<file path="src/rtl/fetch_pkg.sv">
// Shared constants and state encoding for the instruction-fetch sequencer.
package fetch_pkg;

   localparam int WORD_W      = 32;
   localparam int ADDR_W_DEF  = 9;
   localparam int TIMEOUT_DEF = 16;

   typedef enum logic [2:0] {
      S_IDLE = 3'd0,
      S_ADDR = 3'd1,
      S_READ = 3'd2,
      S_INC  = 3'd3,
      S_DONE = 3'd4
   } state_t;

endpackage

</file>
<file path="src/rtl/fetch_seq.sv">
// Instruction-fetch sequencer: PC -> MAR, memory read handshake with timeout,
// IR latch, then a one-cycle PC increment strobe and a done pulse.
module fetch_seq
   import fetch_pkg::*;
#(
   parameter int ADDR_W  = ADDR_W_DEF,
   parameter int TIMEOUT = TIMEOUT_DEF
) (
   input  logic              clk,
   input  logic              clr,
   input  logic              start,
   input  logic              flush,
   input  logic [WORD_W-1:0] pc_in,
   input  logic [WORD_W-1:0] mem_data,
   input  logic              mem_rdy,
   output logic [ADDR_W-1:0] mem_addr,
   output logic              mem_rd,
   output logic [WORD_W-1:0] ir_out,
   output logic              pc_inc,
   output logic              busy,
   output logic              done,
   output logic              err
);

   localparam int CNT_W = $clog2(TIMEOUT + 1);
   localparam logic [CNT_W-1:0] CNT_LAST = CNT_W'(TIMEOUT - 1);

   state_t           state, nxt;
   logic [CNT_W-1:0] cnt;
   logic             expired;
   logic             unused_pc;

   // Memory is word addressed; only the low ADDR_W bits of the PC reach the MAR.
   assign unused_pc = ^pc_in[WORD_W-1:ADDR_W];
   assign expired   = (cnt == CNT_LAST);

   always_comb begin
      nxt = state;
      case (state)
         S_IDLE: if (start && !flush) nxt = S_ADDR;
         S_ADDR: nxt = flush ? S_IDLE : S_READ;
         S_READ: begin
            if (flush)        nxt = S_IDLE;
            else if (mem_rdy) nxt = S_INC;
            else if (expired) nxt = S_IDLE;
         end
         S_INC:  nxt = flush ? S_IDLE : S_DONE;
         S_DONE: nxt = S_IDLE;
         default: nxt = S_IDLE;
      endcase
   end

   always_ff @(posedge clk) begin
      if (clr) begin
         state    <= S_IDLE;
         cnt      <= '0;
         mem_addr <= '0;
         ir_out   <= '0;
         err      <= 1'b0;
      end else begin
         state <= nxt;
         case (state)
            S_IDLE: if (start && !flush) err <= 1'b0;
            S_ADDR: begin
               mem_addr <= pc_in[ADDR_W-1:0];
               cnt      <= '0;
            end
            S_READ: begin
               cnt <= cnt + 1'b1;
               // Flush beats a completing read; a completing read beats timeout.
               if (!flush) begin
                  if (mem_rdy)      ir_out <= mem_data;
                  else if (expired) err    <= 1'b1;
               end
            end
            default: ;
         endcase
      end
   end

   // Strobes decode the state register alone so no input reaches them combinationally.
   assign mem_rd = (state == S_READ);
   assign pc_inc = (state == S_INC);
   assign done   = (state == S_DONE);
   assign busy   = (state != S_IDLE);

endmodule

</file>
<file path="config.mk">
export PLATFORM = ihp-sg13g2
export DESIGN_NAME = fetch_seq
export DESIGN_NICKNAME = d
export VERILOG_FILES = /design/src/rtl/fetch_pkg.sv /design/src/rtl/fetch_seq.sv
export SDC_FILE = /design/constraint.sdc
export NUM_CORES = 1
export LEC_CHECK = 0
export BUFFER_PORTS_ARGS = -buffer_cell sg13g2_buf_2
export CAP_MARGIN = 10
export CORE_MARGIN = 24
export CORE_UTILIZATION = 40
export CTS_CLUSTER_SIZE = 6
export DETAILED_ROUTE_END_ITERATION = 10
export PLACE_DENSITY = 0.76
export SLEW_MARGIN = 5
export SYNTH_ARGS = -nofsm -noshare
export SYNTH_HDL_FRONTEND = slang
export SYNTH_SLANG_ARGS = --single-unit
</file>
<file path="constraint.sdc">
create_clock -name clk -period 1.15 [get_ports clk]
set_clock_uncertainty 0.1 [all_clocks]
set_input_delay 0.345 -clock clk [delete_from_list [all_inputs] [get_ports clk]]
set_output_delay 0.345 -clock clk [all_outputs]
set_load 0.005 [all_outputs]
</file>
==> results.toml, run 1 <==
[grt]
grt.total_usage_pct = 5.75
overflow = 0
grt_pass1_wl_um = 14900
grt_antenna_before_repair = 0
grt_max_degree = 9
grt_pass1_vias = 2167

[critical_path]
crit_slowest_cell = "dfrbpq_2"
critPathMaxStageDelay_ns = 0.21
end_kind = "output pin"
path_max_fanout = 5
cp.required_ns = 0.70
critPathLaunchType = "flop"
r2r_setup_slack_ns = 0.03
crit_chain = "nor2_2 > nand2_2 > inv_2 > buf_2"
path_class = "reg -> out"
cp_data_arrival_time_ns = 0.71

[logic_synthesis]
synth-seq-area-share_pct = 55.0
synth_seq_cells = 50
ys.flop_type = "dfrbpq_1"
syn-cell-area_um2 = 4450
avgSynthCellArea_um2 = 18.4
synth.distinct_cells = 29
synthesis.instances = 242
yosysWarnings = 1

[layout]
drive_above_1_share_pct = 46.7
fill_cells = 604
nets = 495
diodes = 0
area_growth_pct = 37.3

[run_status]
violations = "negative setup slack"
outcome = "finished, violations left"

[placement]
place.gp.congestion = 0.526
dp_hpwl_um = 7980
port-buffer-count = 91

[floorplan]
initial_utilization_pct = 41.5
tapCellCount = 0
die_x_um = 154
floorplan.rows = 27
num_io_pins = 115
dieArea_um2 = 23600
die_h_um = 154
core_area_um2 = 10700

[clock_network]
cts_sinks = 50
cts.path.max_buffers = 2
clkSlewWorstSetupHoldPaths_ns = 0.05
cts_made_buffers = 9
cts_tree = "built"
h-tree-depth = 3
root_buffer = "buf_4"
insertion_delay_ns = 0.23

[timing]
fin_hold_ws_ns = 0.171
tightest_slew_ns = 0.161
rsz0062_at_grt = "yes"
finalSetupTns_ns = -0.00494
period_minus_slack_ns = 1.15
fmax_ghz = 0.866
setup_viol = 1
drv_fanout = 0
report.final.hold_viol_count = 0
finalMaxSlewViolations = 0
fin_ws_ns = -0.00494
min_period_over_period_pct = 100
relSlewSlack_pct = 93.6

[power_and_ir_drop]
ir_worst_vdd_mv = 6.84
powerDensity_nw_per_um2 = 532
p_leak_nw = 320

[route]
dr_total_vias = 2035
vias_per_cell = 4.73
wl_per_cell_um = 22.8
ant_nets = 0
routed_wl_um = 9810
drc = 0
drt_iter0_drc = 123
firstDrtPassIters = 4

[hold_path]
hold_path_class = "in -> reg"

[job]
maxCapViolCount = 0
per-stage QoR:
step	setup WS, ns	util, %	total power, mW	instances	area (µm²)
CTS	-0.0131	56.0	3.27	424	6010
global placement	-0.0579	53.9	2.57	403	5780
finish	-0.00494	57.0	3.25	430	6110
detailed placement	-0.0867	53.9	2.58	403	5780
global route	-0.0928	57.0	3.37	430	6110
floorplan	0.0906	-	2.48	291	4810
routing by layer:
layer	routed length (µm)	vias to the layer above	GRT usage [%]	part of all wire, %
Metal1	-	1153	-	-
Metal4	45	0	0	0.46
Metal3	4140	14	8.43	42
Metal2	5630	868	15.4	57
Metal5	0	-	0	0
worst max-delay path, delay by kind of cell, from the launching register on:
kind | cells | cell delay, ns
flops | 1 | 0.21
simple gates | 2 | 0.16
buf+inv | 2 | 0.10
logic make-up after synthesis:
logic type,Yosys count,synth area share (%)
xor gates and xnor gates,2,0.652
DFF,50,55.0
buffers and inverters,22,6.97
other,1,0.163
AOI/OAI and AO/OA,50,14.0
and+or+nand+nor,117,23.3
where the power goes:
group	internal [mW]	total, mW	switching (mW)
Combinational	0.0868	0.185	0.0978
Sequential	2.37	2.37	0.00712
Clock	0.304	0.693	0.389
Total	2.76	3.25	0.493
path summary, 6_finish.rpt:
| check | startpoint | cells after the start | endpoint |
|---|---|---|---|
| worst min register to register | state[2]$_SDFFE_PP0P_ | 1 | state[1]$_SDFFE_PP0P_ |
| worst max-delay path | state[2]$_SDFFE_PP0P_ | 4 | mem_rd |
| worst min-delay path | mem_data[24] | 3 | ir_out[24]$_SDFFE_PP0P_ |
| worst max register to register | state[0]$_SDFFE_PP0P_ | 9 | ir_out[30]$_SDFFE_PP0P_ |
state kept, by name, summed over array words and instances (netlist names):
register and count:
ir_out 32, mem_addr 9, cnt 5, state 3, err 1
synth_stat cells (2+ instances only):
library cell	n	share of area, %
and2_2	2	0.49
o21ai_1	2	0.41
nor3_1	5	1.0
inv_1	5	0.61
nand2b_1	3	0.61
buf_8	2	1.1
buf_16	3	3.1
or2_1	2	0.41
nand3_1	4	0.81
a21oi_1	17	3.5
nor4_1	3	0.73
dfrbpq_1	50	55
a21oi_2	30	9.8
nand2_2	31	7.6
buf_2	7	1.4
buf_1	4	0.65
nand2_1	56	9.1
nor2_1	5	0.81
placed cells by master, fill, tap and decap left out, types with 8 or more instances in the layout:
cell,count
buf_1,24
buf_2,101
inv_1,10
nand2_2,32
a21oi_1,17
a21oi_2,30
nand2_1,55
dfrbpq_1,47
buf_8,8
buf_4,16
tiehi,50
cell type report:
class	instances	area (µm²)	share of cell area [%]
clock inverter	6	32.7	0.534
multi-input combinational	169	1720	28.1
sequential	50	2450	40.1
tie	50	363	5.93
timing repair buffer	140	1380	22.6
clock buffer	9	131	2.14
inverter	6	36.3	0.593
timing repair:
action / CTS / global route
resized for setup: 6 / 8
pin swaps: 2 / 5
endpoints found under the setup margin: 4 / 43
hold buffers: 0 / 0
setup buffers: 7 / 6
(Power assumes the default switching activity.)
==> run 2: changes to the inputs <==
--- a/config.mk
+++ b/config.mk
@@ -7,6 +7,7 @@
 export LEC_CHECK = 0
 export BUFFER_PORTS_ARGS = -buffer_cell sg13g2_buf_2
 export CAP_MARGIN = 10
+export CORE_ASPECT_RATIO = 1.75
 export CORE_MARGIN = 24
 export CORE_UTILIZATION = 40
 export CTS_CLUSTER_SIZE = 6
==> results.toml, run 2 (synthesis gave the netlist of run 1 again) <==
[run_status]
outcome = "finished, violations left"
violations = "negative setup slack"

[layout]
nets = 493
drive_above_1_share_pct = 47.9
area_growth_pct = 39.6
largest_reg_flops = 32
fin_area_um2 = 6220
final_core_util_pct = 57.3
top_regs = "ir_out x32, mem_addr x9, cnt x5"
diodes = 0
final_cell_mix = "98 x buf_2, 54 x nand2_1, 50 x tiehi, 47 x dfrbpq_1, 33 x nand2_2"
layout.cells.most_common = "buf_2"
largest_register = "ir_out"

[clock_network]
cts_made_buffers = 9
clkSlewWorstSetupHoldPaths_ns = 0.05
root_buffer = "buf_4"
insertion_delay_ns = 0.24
h-tree-depth = 3
cts_sinks = 50
cts.path.max_buffers = 2
hold_buffers = 0
cts_tree = "built"

[grt]
grtUsagemetal4_pct = 0
grt_pass1_vias = 2175
grt_antenna_before_repair = 0
overflow = 0
grt_max_degree = 9
gr-usage-metal3_pct = 7.61
grt_pass1_wl_um = 15000
grt_busiest_layer = "Metal2"
grt.total_usage_pct = 5.89
grt_use_metal2_pct = 16.9

[critical_path]
cp.required_ns = 0.70
cpLargestDelayFamily = "flip-flops"
end_kind = "output pin"
crit_slowest_cell = "dfrbpq_2"
critPathMaxStageDelay_ns = 0.21
cp-startpoint = "state[2]$_SDFFE_PP0P_"
path_max_fanout = 4
r2r_setup_slack_ns = 0.05
timing.rr.start = "state[0]$_SDFFE_PP0P_"
path_depth = 5
critPathLaunchType = "flop"
cp_data_arrival_time_ns = 0.76
rr_endpoint = "ir_out[16]$_SDFFE_PP0P_"
r2r_cells = 8
critPathCapture = "mem_rd"
path_class = "reg -> out"
path_buf_inv = 3
crit_chain = "nor2_2 > buf_2 > nand2_2 > inv_2 > buf_8"

[placement]
place_area_um2 = 5760
dp_hpwl_um = 8060
pre_cts_slack_ns = -0.0723
port-buffer-count = 91
place.gp.congestion = 0.506

[timing]
finalMaxSlewViolations = 0
setup_viol = 3
finalSetupTns_ns = -0.104
rsz0062_at_grt = "yes"
period_minus_slack_ns = 1.21
fmax_ghz = 0.830
min_period_over_period_pct = 105
report.final.hold_viol_count = 0
drv_fanout = 0
fin_ws_ns = -0.0552
relSlewSlack_pct = 94.0
tightest_slew_ns = 0.151

[route]
drt_iter0_drc = 126
firstDrtPassIters = 4
ant_nets = 0
vias_per_cell = 4.90
wl_per_cell_um = 23.3
dr_total_vias = 2099
routed_wl_um = 9990
metal2_length_um = 6160
metal3_length_um = 3690
wl_metal4_um = 143
drc = 0

[floorplan]
tapCellCount = 0
initial_utilization_pct = 41.1
die_x_um = 128
dieArea_um2 = 24000
die_h_um = 188
floorplan.rows = 36
num_io_pins = 115
core_area_um2 = 10800

[power_and_ir_drop]
powerDensity_nw_per_um2 = 525
p_leak_nw = 325
total_power_mw = 3.26
ir_worst_vdd_mv = 4.05

[hold_path]
hold_path_class = "in -> reg"

[job]
maxCapViolCount = 0
run 2: cell types whose count changed in the layout (fill, tap and decap cells not counted):
| cell | before | now |
|---|---|---|
| nand2b_2 | 2 | 1 |
| nor3_1 | 4 | 3 |
| nand2_1 | 55 | 54 |
| buf_16 | 0 | 1 |
| buf_1 | 24 | 20 |
| nor3_2 | 2 | 3 |
| nand2b_1 | 1 | 2 |
| buf_8 | 8 | 13 |
| buf_4 | 16 | 15 |
| a21oi_2 | 30 | 31 |
| a21oi_1 | 17 | 16 |
| nand2_2 | 32 | 33 |
| buf_2 | 101 | 98 |
run 2: through the flow:
stage,hold slack (ns),instances
after global routing,0.130,428
final,0.162,428
after detailed placement,0.190,396
after global placement,0.182,396
after CTS,0.144,424
after floorplan,0.183,291
run 2: per-layer routing:
layer	vias up	part of all wire, %
Metal1	1155	-
Metal2	918	62
Metal3	26	37
Metal4	0	1.4
Metal5	-	0
run 2: worst min path at each step:
stage,slack [ns],start,cells after the start,to
after floorplan,0.18,ir_out[30]$_SDFFE_PP0P_,2,ir_out[30]$_SDFFE_PP0P_
after global placement,0.18,mem_addr[8]$_SDFFE_PP0P_,2,mem_addr[8]$_SDFFE_PP0P_
after detailed placement,0.19,mem_addr[4]$_SDFFE_PP0P_,2,mem_addr[4]$_SDFFE_PP0P_
after CTS,0.14,mem_data[21],3,ir_out[21]$_SDFFE_PP0P_
after global routing,0.13,mem_data[4],3,ir_out[4]$_SDFFE_PP0P_
final,0.16,mem_data[22],3,ir_out[22]$_SDFFE_PP0P_
run 2: cell type report:
| type | count | area, µm² |
|---|---|---|
| Clock buffer | 9 | 131 |
| Clock inverter | 6 | 32.7 |
| Fill cell | 608 | 4620 |
| Inverter | 6 | 36.3 |
| Multi-Input combinational cell | 169 | 1730 |
| Sequential cell | 50 | 2450 |
| Tie cell | 50 | 363 |
| Timing Repair Buffer | 138 | 1470 |
run 2: worst min-delay path: cells and delay by family:
family	cells	cell delay, ns
buf+inv	1	0.06
compound gates	1	0.04
simple gates	1	0.03
run 2: power breakdown:
group,internal (mW),switching (mW)
Combinational,0.0926,0.101
Clock,0.304,0.391
Sequential,2.37,0.00662
run 2: timing repair:
action	in CTS	in global routing
endpoints found under the setup margin	4	46
gates resized for setup	7	17
setup buffers	13	8
pin swaps	2	5
==> run 3: changes to the inputs <==
--- a/config.mk
+++ b/config.mk
@@ -10,6 +10,7 @@
 export CORE_ASPECT_RATIO = 1.75
 export CORE_MARGIN = 24
 export CORE_UTILIZATION = 40
+export CTS_BUF_LIST = sg13g2_buf_8 sg13g2_buf_16
 export CTS_CLUSTER_SIZE = 6
 export DETAILED_ROUTE_END_ITERATION = 10
 export PLACE_DENSITY = 0.76
==> results.toml, run 3 (synthesis gave the netlist of run 1 again) <==
[layout]
drive_above_1_share_pct = 46.1
largest_register = "ir_out"
largest_reg_flops = 32
diodes = 0
layout.cells.non_filler = 423
fin_area_um2 = 6120
top_regs = "ir_out x32, mem_addr x9, cnt x5"
layout.cells.most_common = "buf_2"
final_cell_mix = "101 x buf_2, 54 x nand2_1, 50 x tiehi, 47 x dfrbpq_1, 33 x nand2_2"
area_growth_pct = 37.4
fill_cells = 624
nets = 488

[grt]
overflow = 0
grt_antenna_before_repair = 0
grt.total_usage_pct = 5.79
grt_max_degree = 9
grt_pass1_wl_um = 14900
grt_pass1_vias = 2149

[timing]
fmax_ghz = 0.872
finalMaxSlewViolations = 0
drv_fanout = 0
setup_viol = 0
min_period_over_period_pct = 99.7
relSlewSlack_pct = 93.9
report.final.hold_viol_count = 0
period_minus_slack_ns = 1.15
tightest_slew_ns = 0.152
rsz0062_at_grt = "yes"

[critical_path]
critPathMaxStageDelay_ns = 0.20
r2r_cells = 8
timing.rr.start = "state[2]$_SDFFE_PP0P_"
crit_slowest_cell = "dfrbpq_2"
cp_data_arrival_time_ns = 0.70
crit_chain = "nor2_2 > buf_1 > nand2_2 > buf_2"
cpLargestDelayFamily = "flip-flops"
end_kind = "output pin"
path_buf_inv = 2
path_class = "reg -> out"
rr_endpoint = "ir_out[16]$_SDFFE_PP0P_"
cp.required_ns = 0.70
path_max_fanout = 4
critPathLaunchType = "flop"
r2r_setup_slack_ns = 0.04

[power_and_ir_drop]
p_leak_nw = 328
ir_worst_vdd_mv = 9.23
powerDensity_nw_per_um2 = 588

[hold_path]
hold_path_class = "reg -> reg"
whs_path_depth = 2
min-delay-start = "mem_addr[4]$_SDFFE_PP0P_"
hold_path_end = "mem_addr[4]$_SDFFE_PP0P_"

[run_status]
outcome = "complete, no violations"

[clock_network]
root_buffer = "buf_8"
cts_tree = "built"
cts_sinks = 50
h-tree-depth = 3
cts_made_buffers = 9
insertion_delay_ns = 0.18
clkSlewWorstSetupHoldPaths_ns = 0.03
cts.path.max_buffers = 2

[floorplan]
floorplan.rows = 36
core_area_um2 = 10800
die_h_um = 188
initial_utilization_pct = 41.1
die_x_um = 128
dieArea_um2 = 24000
num_io_pins = 115
tapCellCount = 0

[placement]
place_area_um2 = 5760
port-buffer-count = 91
dp_hpwl_um = 8060
dpl.cell_count = 396
place.gp.congestion = 0.506

[route]
vias_per_cell = 4.90
routed_wl_um = 9880
wl_per_cell_um = 23.4
metal3_length_um = 3610
ant_nets = 0
firstDrtPassIters = 4
drt_iter0_drc = 97
dr_total_vias = 2072
drc = 0
wl_metal4_um = 212
metal2_length_um = 6060

[job]
maxCapViolCount = 0
run 3: cell count changes in the layout (fill, tap and decap cells not counted):
cell and delta:
buf_8 +5, inv_2 -1, buf_4 -11, buf_16 -1, buf_2 +3, a21oi_2 -1
nor2_2 -2, a21oi_1 +1, nor3_2 -2, buf_1 -1, nor2_1 +2, inv_1 +1
nor3_1 +2
run 3: worst max path at each step:
stage,start,endpoint,slack (ns),cells after the start
floorplan,flush,ir_out[10]$_SDFFE_PP0P_,0.09,6
global placement,mem_rdy,ir_out[7]$_SDFFE_PP0P_,-0.05,6
detailed placement,flush,ir_out[30]$_SDFFE_PP0P_,-0.07,6
CTS,state[0]$_SDFFE_PP0P_,mem_rd,0.004,4
global route,state[0]$_SDFFE_PP0P_,busy,-0.05,4
finish,state[2]$_SDFFE_PP0P_,busy,0.004,4
run 3: power by group:
group          switching (mW)  internal [mW]  total [mW]
Sequential            0.00718           2.38        2.38
Combinational          0.0974         0.0865       0.184
Clock                   0.440          0.591        1.03
Total                   0.545           3.06        3.60
run 3: per-layer routing:
metal | share of wire (%) | global-route usage, %
Metal5 | 0 | 0
Metal4 | 2.1 | 0
Metal3 | 37 | 7.62
Metal2 | 61 | 16.4
run 3: through the flow:
stage	worst slack (ns)	TNS, ns	power [mW]	util (%)	hold slack [ns]
after floorplan	0.0906	0	2.48	-	0.183
after global placement	-0.0467	-1.17	2.57	53.2	0.182
after detailed placement	-0.0723	-1.65	2.58	53.2	0.190
after CTS	0.00396	0	3.62	56.0	0.198
after global routing	-0.0504	-0.699	3.72	56.5	0.215
final	0.00367	0	3.60	56.5	0.195
run 3: area by class of cell:
| class | instances | area [µm²] | share of cell area [%] |
|---|---|---|---|
| clock inverters | 6 | 32.7 | 0.533 |
| repair buffers | 133 | 1320 | 21.6 |
| clock buffers | 9 | 212 | 3.47 |
| multi-input cells | 169 | 1700 | 27.8 |
| inverters | 6 | 34.5 | 0.563 |
| flip-flops and latches | 50 | 2450 | 40.1 |
| tie cells | 50 | 363 | 5.93 |
run 3: what timing repair did:
| action | 4_1_cts | 5_1_grt |
|---|---|---|
| resized for setup | 5 | 5 |
| endpoints found under the setup margin | 3 | 15 |
| pin swaps | 1 | 4 |
| setup buffers | 7 | 7 |
| hold buffers | 0 | 0 |
run 3: worst register-to-register path, stage by stage, from the launching register on:
cell	delay (ns)
dfrbpq_2	0.20
buf_1	0.10
nor3_2	0.11
buf_2	0.12
nand2_2	0.07
buf_4	0.10
buf_8	0.08
nand2_1	0.05
a21oi_2	0.06
